<file path="src/rtl/operand_fetch_pkg.sv">
// Shared constants and forwarding-source encoding for the operand fetch stage.
package operand_fetch_pkg;

    localparam int DATA_W_DEF = 16;
    localparam int ADDR_W_DEF = 5;

    typedef enum logic [1:0] {
        FWD_RF = 2'd0,
        FWD_EX = 2'd1,
        FWD_DM = 2'd2,
        FWD_WB = 2'd3
    } fwd_sel_e;

    // Youngest producer wins; a zero source address never forwards.
    function automatic fwd_sel_e fwd_pick(input logic src_nz, input logic ex_hit,
                                          input logic dm_hit, input logic wb_hit);
        fwd_sel_e sel;
        sel = FWD_RF;
        if (src_nz) begin
            if (ex_hit) begin
                sel = FWD_EX;
            end else if (dm_hit) begin
                sel = FWD_DM;
            end else if (wb_hit) begin
                sel = FWD_WB;
            end
        end
        return sel;
    endfunction

endpackage

</file>
<file path="src/rtl/operand_fetch_regfile.sv">
// Register file: two asynchronous read ports, one synchronous write port, r0 hardwired to 0.
// Define OPERAND_FETCH_RF_RESET_EN to clear every entry on rst_n.
module operand_fetch_regfile
    import operand_fetch_pkg::*;
#(
    parameter int DATA_W = DATA_W_DEF,
    parameter int ADDR_W = ADDR_W_DEF
) (
    input  logic              clk,
    input  logic              rst_n,
    input  logic              we,
    input  logic [ADDR_W-1:0] wa,
    input  logic [DATA_W-1:0] wd,
    input  logic [ADDR_W-1:0] ra0,
    output logic [DATA_W-1:0] rd0,
    input  logic [ADDR_W-1:0] ra1,
    output logic [DATA_W-1:0] rd1
);

    localparam int NREGS = 2 ** ADDR_W;

    logic [DATA_W-1:0] mem_q [NREGS];
    logic              wr_en;

    assign wr_en = we && (wa != '0);

    assign rd0 = (ra0 == '0) ? '0 : mem_q[ra0];
    assign rd1 = (ra1 == '0) ? '0 : mem_q[ra1];

`ifdef OPERAND_FETCH_RF_RESET_EN
    always_ff @(posedge clk or negedge rst_n) begin
        if (!rst_n) begin
            for (int i = 0; i < NREGS; i++) begin
                mem_q[i] <= '0;
            end
        end else if (wr_en) begin
            mem_q[wa] <= wd;
        end
    end
`else
    // Storage carries no reset in this build.
    logic unused_rst_n;
    assign unused_rst_n = rst_n;

    always_ff @(posedge clk) begin
        if (wr_en) begin
            mem_q[wa] <= wd;
        end
    end
`endif

endmodule

</file>
<file path="src/rtl/operand_fetch.sv">
// ID stage operand fetch: register read, EX/DM/WB forwarding, load-use stall, ID/EX registers.
// Build option OPERAND_FETCH_RF_RESET_EN resets the register file contents.
module operand_fetch
    import operand_fetch_pkg::*;
#(
    parameter int DATA_W = DATA_W_DEF,
    parameter int ADDR_W = ADDR_W_DEF
) (
    input  logic              clk,
    input  logic              rst_n,
    input  logic              in_valid,
    input  logic [ADDR_W-1:0] ra,
    input  logic [ADDR_W-1:0] rb,
    input  logic [DATA_W-1:0] imm,
    input  logic              imm_sel,
    input  logic              ex_we,
    input  logic              ex_is_load,
    input  logic [ADDR_W-1:0] ex_rw,
    input  logic [DATA_W-1:0] ex_ans,
    input  logic              dm_we,
    input  logic [ADDR_W-1:0] dm_rw,
    input  logic [DATA_W-1:0] dm_ans,
    input  logic              wb_we,
    input  logic [ADDR_W-1:0] wb_rw,
    input  logic [DATA_W-1:0] wb_ans,
    input  logic              flush,
    input  logic              hold,
    output logic              stall,
    output logic [DATA_W-1:0] a_q,
    output logic [DATA_W-1:0] b_q,
    output logic              out_valid
);

    logic [DATA_W-1:0] rf_a;
    logic [DATA_W-1:0] rf_b;
    logic [DATA_W-1:0] fwd_a;
    logic [DATA_W-1:0] fwd_b;
    logic [DATA_W-1:0] op_b;
    logic              ex_fwd_ok;
    fwd_sel_e          sel_a;
    fwd_sel_e          sel_b;

    logic [DATA_W-1:0] a_d;
    logic [DATA_W-1:0] b_d;
    logic              out_valid_d;
    logic              out_valid_q;

    operand_fetch_regfile #(
        .DATA_W (DATA_W),
        .ADDR_W (ADDR_W)
    ) u_regfile (
        .clk   (clk),
        .rst_n (rst_n),
        .we    (wb_we),
        .wa    (wb_rw),
        .wd    (wb_ans),
        .ra0   (ra),
        .rd0   (rf_a),
        .ra1   (rb),
        .rd1   (rf_b)
    );

    // A load in EX has no data yet, so it never forwards; the stall covers that case.
    assign ex_fwd_ok = ex_we && !ex_is_load;

    assign sel_a = fwd_pick(ra != '0, ex_fwd_ok && (ex_rw == ra),
                            dm_we && (dm_rw == ra), wb_we && (wb_rw == ra));
    assign sel_b = fwd_pick(rb != '0, ex_fwd_ok && (ex_rw == rb),
                            dm_we && (dm_rw == rb), wb_we && (wb_rw == rb));

    always_comb begin
        fwd_a = rf_a;
        case (sel_a)
            FWD_EX:  fwd_a = ex_ans;
            FWD_DM:  fwd_a = dm_ans;
            FWD_WB:  fwd_a = wb_ans;
            default: fwd_a = rf_a;
        endcase
    end

    always_comb begin
        fwd_b = rf_b;
        case (sel_b)
            FWD_EX:  fwd_b = ex_ans;
            FWD_DM:  fwd_b = dm_ans;
            FWD_WB:  fwd_b = wb_ans;
            default: fwd_b = rf_b;
        endcase
    end

    assign op_b = imm_sel ? imm : fwd_b;

    assign stall = in_valid && ex_we && ex_is_load && (ex_rw != '0) &&
                   ((ex_rw == ra) || ((ex_rw == rb) && !imm_sel));

    // Flush beats hold beats stall; only a clean load moves the data registers.
    always_comb begin
        a_d         = a_q;
        b_d         = b_q;
        out_valid_d = out_valid_q;
        if (flush) begin
            out_valid_d = 1'b0;
        end else if (hold) begin
            out_valid_d = out_valid_q;
        end else if (stall) begin
            out_valid_d = 1'b0;
        end else begin
            a_d         = fwd_a;
            b_d         = op_b;
            out_valid_d = in_valid;
        end
    end

    always_ff @(posedge clk or negedge rst_n) begin
        if (!rst_n) begin
            a_q         <= '0;
            b_q         <= '0;
            out_valid_q <= 1'b0;
        end else begin
            a_q         <= a_d;
            b_q         <= b_d;
            out_valid_q <= out_valid_d;
        end
    end

    assign out_valid = out_valid_q;

endmodule
</file>
<file path="config.mk">
export PLATFORM = asap7
export DESIGN_NAME = operand_fetch
export DESIGN_NICKNAME = d
export VERILOG_FILES = /design/src/rtl/operand_fetch_pkg.sv /design/src/rtl/operand_fetch_regfile.sv /design/src/rtl/operand_fetch.sv
export SDC_FILE = /design/constraint.sdc
export NUM_CORES = 1
export LEC_CHECK = 0
export ABC_AREA = 1
export BUFFER_PORTS_ARGS = -buffer_cell BUFx3_ASAP7_75t_R
export CORE_ASPECT_RATIO = 0.9
export CORE_UTILIZATION = 45
export CORNER = BC
export CTS_BUF_LIST = BUFx8_ASAP7_75t_R
export DETAILED_ROUTE_END_ITERATION = 12
export SLEW_MARGIN = 0
export SYNTH_ARGS = -nofsm -noshare
export SYNTH_HDL_FRONTEND = slang
export SYNTH_SLANG_ARGS = --single-unit
</file>
<file path="constraint.sdc">
# times in ps, capacitances in fF
create_clock -name clk -period 298 [get_ports clk]
set_clock_uncertainty 20 [all_clocks]
set_input_delay 29.8 -clock clk [delete_from_list [all_inputs] [get_ports clk]]
set_output_delay 29.8 -clock clk [all_outputs]
set_load 1 [all_outputs]
</file>
# Word level (Yosys, flattened, before mapping)
# Memory sizes are Yosys's and may differ from the RTL's.
# Index checks and enable logic that the tools add are counted.
# W data, S select, Z words.
word_totals:
  memories: 1
  output_inout_bits: 34
  ff_bits: 33
  mem_bits_rw: 512
  elab_cells: 61
  inputBits: 99
memory_table:
  columns: ["name", "depth", "word_bits", "read_ports", "rd_clocked_by_memory_dff", "write_ports", "line_no", "text"]
  rows:
  - ["u_regfile.mem_q", 32, 16, 2, 0, 1, "operand_fetch_regfile.sv:22", "logic [DATA_W-1:0] mem_q [NREGS];"]
classes:
  bitwise_logic: 3
  eq_ne: 13
  reduce_logical: 23
  muxes: 18
ops:
  columns: ["op", "count"]
  rows:
  - ["$pmux W16 S3", 2]
  - ["$mux W16", 3]
  - ["$eq A5 B5 Y1", 6]
  - ["$reduce_bool A5 Y1", 4]
  - ["$mux W2", 8]
  - ["$logic_and A1 B1 Y1", 13]
  - ["$logic_not A5 Y1", 2]
  - ["$eq A2 B2 Y1 const B", 4]
  - ["$mux W1", 5]
  - ["$eq A2 B1 Y1 const B", 2]
  - ["$not A1 Y1", 3]
  - ["$reduce_and A3 Y1", 1]
  - ["$logic_not A1 Y1", 2]
  - ["$ne A2 B2 Y1 const B", 1]
  - ["$logic_or A1 B1 Y1", 1]

# Longest topological paths before layout
# Gate-level depths: netlist of run 1.
logic_depth:
  word_depth: 9
  mapped_depth: 14
  mapped_depth_nobuf: 12

# Cells and area by module
# A second synthesis of run 1 with hierarchy kept.
hier_totals:
  cells_unflattened: 4576
  area_unflattened_um2: 536.515
by_module_without_submodules:
  columns: ["module", "instances", "cells_each", "seq_area_each_um2", "area_per_inst_um2"]
  rows:
  - ["operand_fetch_regfile", 1, 4060, 144.634, 472.538]
  - ["operand_fetch", 1, 516, 12.510, 63.977]

# Worst setup path before layout of run 1
# Ideal clock, no wire load.
synth_timing:
  path_type: "input port to flip-flop"
  from: "input rb[3]"
  to: "register b_q[10]"
  required_time_ps: 262.8
  stages: 12
  path_slack_ps: 60.3
  n_path_buf: 2
  setup_ps: 15.2
  arrival_time_ps: 202.6
  path_cell_list: "BUFx3 -> NOR2x1 -> NAND3x2 -> NAND2x2 -> NOR2x1 -> NAND2x2 -> NOR2x2 -> BUFx6f -> AOI21x1 -> NAND2x1 -> NOR2x1 -> OAI21x1"
synth_via:
  elab_chain_len: 9
  word_cells_on_any_way: 24
  classes_between: "eq/ne: 6; mux: 7; bitwise: 1; reduce/logical: 9; memory: 1"
synth_rtl:
  columns: ["item", "line_no", "text"]
  rows:
  - ["start, declared", "operand_fetch.sv:13", "input logic [ADDR_W-1:0] rb,"]
  - ["$eq A5 B5 Y1", "operand_fetch.sv:69", "dm_we && (dm_rw == rb), wb_we && (wb_rw == rb));"]
  - ["$logic_and A1 B1 Y1", "operand_fetch.sv:69", null]
  - ["$mux W2", "operand_fetch_pkg.sv:24", "end else if (wb_hit) begin"]
  - ["$mux W2", "operand_fetch_pkg.sv:22", "end else if (dm_hit) begin"]
  - ["$mux W2", "operand_fetch_pkg.sv:20", "if (ex_hit) begin"]
  - ["$mux W2", "operand_fetch_pkg.sv:19", "if (src_nz) begin"]
  - ["$eq A2 B2 Y1 or $eq A2 B1 Y1 (tied branches)", "operand_fetch.sv:83", "case (sel_b)"]
  - ["$pmux W16 S3", "operand_fetch.sv:83", null]
  - ["$mux W16", "operand_fetch.sv:91", "assign op_b = imm_sel ? imm : fwd_b;"]
  - ["end signal, assigned", "operand_fetch.sv:117", "b_q <= '0;"]
  - ["end signal, assigned", "operand_fetch.sv:121", "b_q <= b_d;"]
  - ["end, declared", "operand_fetch.sv:30", "output logic [DATA_W-1:0] b_q,"]
# Several ways; a longest one is shown, not always the timed one.
# A chain may end at the register's enable or synchronous reset.

# Worst setup path in the final report of run 1
layout_timing:
  from: "input rb[0]"
  to: "register b_q[5]"
# Same word-level chain as after synthesis.

==> results of run 1 <==
worst paths after layout:
kind | startpoint | endpoint | slack (ps) | cells after the start
min in group asynchronous | rst_n | a_q[4]$_DFFE_PN0P_ | 11 | 6
max in group asynchronous | rst_n | b_q[9]$_DFFE_PN0P_ | 213 | 6
worst min-delay path | ex_ans[6] | a_q[6]$_DFFE_PN0P_ | 7 | 8
worst min register to register | u_regfile.mem_q[28][8]$_DFFE_PP_ | u_regfile.mem_q[28][8]$_DFFE_PP_ | 17 | 1
worst max-delay path | rb[0] | b_q[5]$_DFFE_PN0P_ | 43 | 13
worst max register to register | u_regfile.mem_q[28][5]$_DFFE_PP_ | b_q[5]$_DFFE_PN0P_ | 67 | 12
metrics by stage:
stage	cell area, sq um	cells	util
floorplan	484	4101	-
global placement	496	4341	0.468
detailed placement	496	4341	0.468
CTS	532	4730	0.502
global route	532	4730	0.502
finish	532	4730	0.502
metal layers:
metal  GRT usage  part of all wire  vias to the layer above
M7             0                 0                        -
M6             0           0.00013                        4
M5        0.0233             0.022                        8
M4        0.0405              0.13                      278
M3         0.297              0.47                     2833
M2         0.361              0.38                    22000
M1             -                 -                    14200
critical path: stages:
cell	delay, ps
BUFx4	25
BUFx6f	22
OA21x2	34
OAI21x1	10
AOI21x1	11
OAI21x1	13
NAND2x1	23
NAND2x1	12
OAI21x1	12
OAI21x1	8
BUFx2	15
NAND2x1	7
BUFx2	14
layout make-up:
type                            instances  area [sq um]  share of cell area
Timing Repair Buffer                  595          52.2              0.0980
Tie cell                               33          1.44             0.00271
Clock buffer                           81          14.2              0.0266
Clock inverter                         33          1.87             0.00351
Multi-Input combinational cell       2811           281               0.528
Tap cell                              286          8.34              0.0157
Inverter                              362          16.1              0.0303
Sequential cell                       529           157               0.295
flip-flops by register name, summed over array words and instances (netlist names):
name             flops
a_q                 16
u_regfile.mem_q    496
out_valid            1
b_q                 16
power by group:
part           internal [W]  leakage, nW  switching (W)
registers           0.00353         78.1       0.000451
clock network       0.00126         13.3        0.00108
logic               0.00124          212        0.00129
total               0.00603          304        0.00281
logic make-up (layout without fill, tap and decap cells):
group | after synthesis | count (layout) | share of synthesized area
simple gates | 890 | 890 | 0.170
buf+inv | 728 | 1071 | 0.0919
flops | 529 | 529 | 0.326
other cells | 1 | 33 | 0.0000907
compound gates | 1891 | 1891 | 0.403
xor+xnor | 30 | 30 | 0.0101
what timing repair did:
item,CTS,global route
endpoints found under the hold margin,329,0
endpoints found under the setup margin,0,0
hold buffers,275,0
layout by cell type (no fill, tap or decap), types with 10 or more instances in the layout:
cell and count:
OAI21x1 290, TIEHIx1 33, INVx3 10, DFFHQNx1 496
AO22x1 25, NOR2x1 446, NOR3x1 20, AND3x1 33
DFFASRHQNx1 33, BUFx8 81, BUFx6f 64, INVx1 369
NAND2x1 342, OA21x2 338, AO21x1 814, AND2x2 10
NAND3x1 13, BUFx3 253, OAI22x1 26, AOI211x1 12
INVx2 11, XOR2x2 18, AOI21x1 368, BUFx2 275
==> results.cfg, run 1 <==
[power_and_ir_drop]
p_leak_nw = 304
power.total_w = 0.00884
peakVddDrop_mv = 4.31
power_density_mw_per_mm2 = 16600

[final_layout]
drive_gt1_frac = 0.246
fin_nets = 4498
diodes = 0
area_growth_pct = 10.3
fillers = 5658

[synth]
ys_seq_area_frac = 0.326
synth_cells = 4069
synthTopCellsByArea = DFFHQNx1 30%, AO21x1 15%, AOI21x1 8.9%
ys_ff_latch = 529
synth_area_leader_cell = DFFHQNx1
synthTopCellsByCount = 814 x AO21x1, 496 x DFFHQNx1, 446 x NOR2x1
synth_area_per_cell_sq_um = 0.119
netlist.area_leader.share = 0.300
ys_types = 44
synthFlopType = DFFHQNx1
syn-cell-area_sq_um = 482
synthArstFlopShare = 0.0624
yosysWarnings = 2
synth.most_common_cell = AO21x1

[floorplan]
fp.dieH_um = 33.1
pin_count = 133
fp-row-count = 114
die_w_um = 36.5
design.die.area_sq_mm = 0.00121
initial_core_util = 0.455
core_area_sq_mm = 0.00106

[drt]
drt_pass1_iterations = 4
wl_um = 15300
drc = 0
vias_per_cell = 8.31
first_iter_violations = 715
antenna_left = 0
wire_per_inst_um = 3.24
wl_m2_um = 5760
vias = 39300
wl_m3_um = 7270
route.m4.wl_um = 1960

[sta]
max-slew-margin-rel = 0.471
setup_viol_count_final = 0
worst_pin_slew_ps = 169
setup_slack_ps = 43.5
finalCritPeriodShare = 0.854
slew_violations = 0
clock.fmax_mhz = 3930
whs_ps = 6.71
rsz0062_at_grt = no
min_period_ps = 255
fin_tns_setup_ps = 0
hold_viol = 0

[grt]
grt_max_degree = 48
gr-total-overflow = 0
track_usage = 0.148
grt_pass1_wl_um = 21800
grt_pass1_vias = 33400

[clock_tree]
cts.sinks = 529
cts_buffer_depth = 3
clock_latency_ps = 72
cts_tree = done
post_cts_resized = 0
path_clk_slew_ps = 12
cts.htree.levels = 3
cts_inserted_buffers = 67
cts_setup_buffers = 0
cts_root_buffer = BUFx8

[placement]
place_hpwl_um = 10200
gp_routability_congestion = 0.604
portBuffers = 132
dp_slack_ps = 20.5

[critical_path]
critical_path_class = primary input to register
required_ps = 334
crit_arrival_ps = 291
critPathLaunchType = primary input
crit_fanout = 47
worstSetupEndpointType = register

[run_status]
outcome = finished, final reports clean

[run]
cap_violations = 0

[worst_hold_path]
hp-class = primary input to register
(Power assumes the default switching activity.)
==> run 2: changes to the inputs <==
==> constraint.sdc (replaced) <==
# times in ps, capacitances in fF
create_clock -name clk -period 298 [get_ports clk]
set_clock_uncertainty 20 [all_clocks]
set_input_delay 14.9 -clock clk [delete_from_list [all_inputs] [get_ports clk]]
set_output_delay 14.9 -clock clk [all_outputs]
set_load 1 [all_outputs]
==> run 2 against run 1 <==
  * Setup slack lost 17 ps
  * Via count up 2.0%
  * Sequential power barely moved
  * Clock power about the same
  * Worst hold slack improved by 3.2 ps
  * Count of clock-buffer cells in the layout decreased by 2
  * Maximum frequency shrank 6.3%
  * Sequential share of layout area decreased by 0.30 points
  * Cell area increased by 1.0%
  * Largest cell class unchanged
  * Largest power group unchanged
==> results.cfg, run 2 (synthesized netlist as in run 1, its figures left out) <==
[clock_tree]
path_clk_slew_ps = 12
cts_tree = done
cts_buffer_depth = 3
cts.sinks = 529
clock_latency_ps = 72
cts_root_buffer = BUFx8
cts.htree.levels = 3
cts_inserted_buffers = 66
cts_setup_buffers = 0

[final_layout]
diodes = 0
fin_nets = 4585
fillers = 5559
layout_commonest_cell = AO21x1
instances_no_fill = 4821
drive_gt1_frac = 0.261
largest-register = u_regfile.mem_q
largest_reg_flops = 496
reg_top3 = u_regfile.mem_q: 496 flops, a_q: 16 flops, b_q: 16 flops
final_area_sq_um = 538
final_cell_mix = 814 x AO21x1, 496 x DFFHQNx1, 446 x NOR2x1
area_growth_pct = 11.4

[critical_path]
slowest_delay_ps = 50
rr_startpoint = u_regfile.mem_q[28][5]$_DFFE_PP_
crit_top_cell = BUFx2
crit_arrival_ps = 316
crit_fanout = 15
cp_slowest_cell = NAND2x1
required_ps = 342
critPathLaunchType = primary input
cp-startpoint = rb[0]
crit_chain = BUFx4 > INVx5 > NAND2x1 > BUFx3 > BUFx6f > OAI22x1 > OAI21x1 > AOI21x1 > OAI21x1 > AOI21x1 > NOR2x1 > BUFx2 > OAI21x1 > BUFx2 > BUFx2 > BUFx2
worstSetupEndpointType = register
critical_path_class = primary input to register

[worst_hold_path]
min_from = wb_ans[10]
hp-class = primary input to register

[sta]
max-slew-margin-rel = 0.490
rsz0062_at_grt = no
slew_violations = 0
fin_tns_setup_ps = 0
clock.fmax_mhz = 3680
min_period_ps = 272
finalCritPeriodShare = 0.911
worst_pin_slew_ps = 163
hold_viol = 0
setup_viol_count_final = 0

[drt]
first_iter_violations = 791
vias_per_cell = 8.31
route.m4.wl_um = 2090
drt_pass1_iterations = 5
vias = 40100
antenna_left = 0
wl_m3_um = 7410
wl_m2_um = 5780
drc = 0
wire_per_inst_um = 3.26
wl_um = 15700

[floorplan]
die_w_um = 36.5
pin_count = 133
initial_core_util = 0.455
fp-row-count = 114
core_area_sq_mm = 0.00106
fp.dieH_um = 33.1
design.die.area_sq_mm = 0.00121

[power_and_ir_drop]
power_density_mw_per_mm2 = 16500
peakVddDrop_mv = 4.48
p_leak_nw = 305

[placement]
place_area_sq_um = 494
place_hpwl_um = 10100
portBuffers = 132
gp_routability_congestion = 0.604
placedCellCount = 4320

[grt]
use_m3 = 0.302
gr-total-overflow = 0
grt_pass1_vias = 33900
grt_use_m2 = 0.360
grt_max_degree = 78
grt_pass1_wl_um = 22200
m4_usage = 0.0505
track_usage = 0.152
top_usage_layer = M2

[run]
cap_violations = 0

[run_status]
outcome = finished, final reports clean
[run 2: changes by cell type in the layout (fill, tap and decap cells not counted), sizes merged]
cell  change
BUF      +86
INV       +5
[run 2: power breakdown]
| part | internal, W | total (W) | switching, W | leakage, nW |
|---|---|---|---|---|
| sequential | 0.00353 | 0.00398 | 0.000456 | 78.1 |
| clock | 0.00123 | 0.00230 | 0.00107 | 13.1 |
| combinational | 0.00128 | 0.00259 | 0.00130 | 214 |
| total | 0.00604 | 0.00887 | 0.00283 | 305 |
[run 2: repair_timing]
action | in CTS | in global routing
hold endpoints to repair | 389 | 0
gates resized for setup | 0 | 0
hold buffers | 384 | 0
[run 2: cell type report]
cell class	instances	area, sq um	share of cell area
Multi-Input combinational cell	2811	281	0.522
Sequential cell	529	157	0.292
Timing Repair Buffer	683	57.8	0.107
Inverter	362	16.1	0.0300
Clock buffer	79	13.8	0.0257
Tap cell	286	8.34	0.0155
Clock inverter	38	2.07	0.00385
Tie cell	33	1.44	0.00268
[run 2: critical path: cells and delay by family]
kind / cells / cell delay, ps
and+or+nand+nor: 2 / 60
AOI/OAI and AO/OA: 6 / 70
buffers and inverters: 8 / 155
[run 2: stage by stage]
stage,hold slack (ps),setup slack [ps],util,power [W]
2_1_floorplan,-22.0,75.2,-,0.00604
3_3_place_gp,7.22,17.5,0.466,0.00643
3_5_place_dp,7.39,15.8,0.466,0.00644
4_1_cts,0.752,43.4,0.507,0.00883
5_1_grt,4.72,25.5,0.507,0.00909
6_report,9.92,26.4,0.507,0.00887
[run 2: layer usage]
layer	vias to the layer above	share of wire
M6	2	0.00089
M5	12	0.028
M4	320	0.13
M2	22400	0.37
M1	14400	-
M3	2982	0.47
M7	-	0
[run 2: path summary, 6_finish.rpt]
kind	endpoint	slack (ps)	cells after the start
max	b_q[3]$_DFFE_PN0P_	26	16
min reg2reg	u_regfile.mem_q[28][6]$_DFFE_PP_	17	1
max in group asynchronous	b_q[9]$_DFFE_PN0P_	176	9
max reg2reg	b_q[5]$_DFFE_PN0P_	44	14
min	u_regfile.mem_q[2][10]$_DFFE_PP_	10	5
min in group asynchronous	a_q[2]$_DFFE_PN0P_	22	8
==> run 3: changes to the inputs <==
--- a/config.mk
+++ b/config.mk
@@ -8,10 +8,12 @@
 export ABC_AREA = 1
 export BUFFER_PORTS_ARGS = -buffer_cell BUFx3_ASAP7_75t_R
 export CORE_ASPECT_RATIO = 0.9
-export CORE_UTILIZATION = 45
+export CORE_UTILIZATION = 64
 export CORNER = BC
 export CTS_BUF_LIST = BUFx8_ASAP7_75t_R
 export DETAILED_ROUTE_END_ITERATION = 12
+export PLACE_DENSITY = 0.84
+export RECOVER_POWER = 100
 export SLEW_MARGIN = 0
 export SYNTH_ARGS = -nofsm -noshare
 export SYNTH_HDL_FRONTEND = slang
==> run 3 against run 2 <==
  * Sequential power hardly changed
  * Register-to-register slack worse by 4 ps
  * Routed wire length is 1.6% lower
  * Cell count fell by 1.4%
  * Maximum frequency shrank 6.7%
  * Global-route usage is 5.6 points higher
  * Critical endpoint is now b_q[7]$_DFFE_PN0P_
  * Count of clock-buffer cells in the layout shrank 5
==> results.cfg, run 3 (synthesized netlist as in run 1, its figures left out) <==
[floorplan]
fp-row-count = 96
die_w_um = 30.9
fp.dieH_um = 28.0
design.die.area_sq_um = 868
initial_core_util = 0.644
pin_count = 133
core_area_sq_um = 749

[critical_path]
critical_path_class = primary input to register
critPathLaunchType = primary input
crit_top_cell = BUFx2
crit_arrival_ps = 329
required_ps = 336
crit_chain = BUFx3 > INVx2 > BUFx2 > OA21x2 > OAI21x1 > AOI21x1 > OAI21x1 > NAND2x1 > NAND2x1 > OAI21x1 > BUFx2 > OAI21x1 > BUFx2 > BUFx2 > NAND2x1 > BUFx2
slowest_delay_ps = 56
cp_slowest_cell = BUFx2
crit_fanout = 25
worstSetupEndpointType = register

[power_and_ir_drop]
peakVddDrop_mv = 5.53
power.total_w = 0.00875
p_leak_nw = 298
power_density_mw_per_mm2 = 16500

[clock_tree]
post_cts_resized = 0
cts_inserted_buffers = 59
cts_buffer_depth = 3
cts_hold_buf = 373
cts.sinks = 529
clock_latency_ps = 74
cts_setup_buffers = 0
cts_root_buffer = BUFx8
cts_tree = done
path_clk_slew_ps = 13
cts.htree.levels = 2

[drt]
wl_um = 15500
vias = 41300
drt_pass1_iterations = 4
wire_per_inst_um = 3.26
drc = 0
vias_per_cell = 8.70
first_iter_violations = 997
antenna_left = 0

[sta]
hold_viol = 0
clock.fmax_mhz = 3440
rsz0062_at_grt = no
setup_viol_count_final = 0
finalCritPeriodShare = 0.976
min_period_ps = 291
max-slew-margin-rel = 0.467
slew_violations = 0
fin_tns_setup_ps = 0
worst_pin_slew_ps = 170

[placement]
portBuffers = 132
place_hpwl_um = 8960
gp_routability_congestion = 0.637

[run_status]
outcome = finished, final reports clean

[final_layout]
drive_gt1_frac = 0.255
area_growth_pct = 10.1
layout_commonest_cell = AO21x1
largest_reg_flops = 496
largest-register = u_regfile.mem_q
reg_top3 = u_regfile.mem_q: 496 flops, a_q: 16 flops, b_q: 16 flops
fin_nets = 4565
diodes = 0
final_cell_mix = 814 x AO21x1, 496 x DFFHQNx1, 473 x BUFx2

[grt]
gr-total-overflow = 0
grt_max_degree = 63
grt_pass1_wl_um = 22200
track_usage = 0.208
grt_pass1_vias = 36700

[worst_hold_path]
hp-class = primary input to register

[run]
cap_violations = 0
==> run 3: cell types whose count changed in the layout (fill, tap and decap cells not counted), sizes merged <==
cell / previous run / this run
BUF: 762 / 744
INV: 400 / 394
==> run 3: path summary, 6_finish.rpt <==
kind,startpoint,endpoint,slack (ps),cells past startpoint
max in group asynchronous,rst_n,b_q[10]$_DFFE_PN0P_,167,10
min,wb_ans[6],u_regfile.mem_q[2][6]$_DFFE_PP_,4,4
max,rb[0],b_q[7]$_DFFE_PN0P_,7,16
min in group asynchronous,rst_n,a_q[4]$_DFFE_PN0P_,8,9
max reg2reg,u_regfile.mem_q[31][5]$_DFFE_PP_,b_q[5]$_DFFE_PN0P_,40,14
min reg2reg,u_regfile.mem_q[28][6]$_DFFE_PP_,u_regfile.mem_q[28][6]$_DFFE_PP_,17,1
==> run 3: critical path, delay by kind of cell <==
family	cells	cell delay (ps)
AO/OA/AOI/OAI	6	79
buffers and inverters	7	168
AND/OR/NAND/NOR	3	36
==> run 3: layout make-up <==
cell class / count / area [sq um]
inverter: 362 / 16.1
tap: 241 / 7.03
clock inverter: 32 / 1.47
fill: 3459 / 218
clock buffer: 74 / 12.9
tie: 33 / 1.44
sequential: 529 / 157
multi-input combinational: 2811 / 281
timing repair buffer: 670 / 54.2
==> run 3: stage by stage <==
| step | area [sq um] | hold WS, ps | utilization | worst slack [ps] | std cells |
|---|---|---|---|---|---|
| global placement | 492 | 7.11 | 0.658 | 30.8 | 4273 |
| CTS | 534 | 0.122 | 0.713 | 43.6 | 4752 |
| floorplan | 484 | -22.0 | - | 75.2 | 4101 |
| global route | 531 | 1.73 | 0.709 | 12.1 | 4752 |
| detailed placement | 492 | 6.14 | 0.658 | 27.5 | 4273 |
| finish | 531 | 4.27 | 0.709 | 7.00 | 4752 |
==> run 3: power breakdown <==
part / leakage [nW] / total (W) / switching, W / internal [W]
combinational: 208 / 0.00259 / 0.00133 / 0.00126
clock: 11.9 / 0.00216 / 0.00102 / 0.00114
sequential: 78.1 / 0.00400 / 0.000474 / 0.00352
total: 298 / 0.00875 / 0.00283 / 0.00593
==> run 3: layer usage <==
layer | wire length [um] | vias up | global-route usage
M2 | 3980 | 21200 | 0.422
M4 | 3150 | 1006 | 0.0996
M5 | 1250 | 49 | 0.101
M1 | - | 14300 | -
M7 | 62 | - | 0.00671
M6 | 62 | 18 | 0.00305
M3 | 6980 | 4762 | 0.399
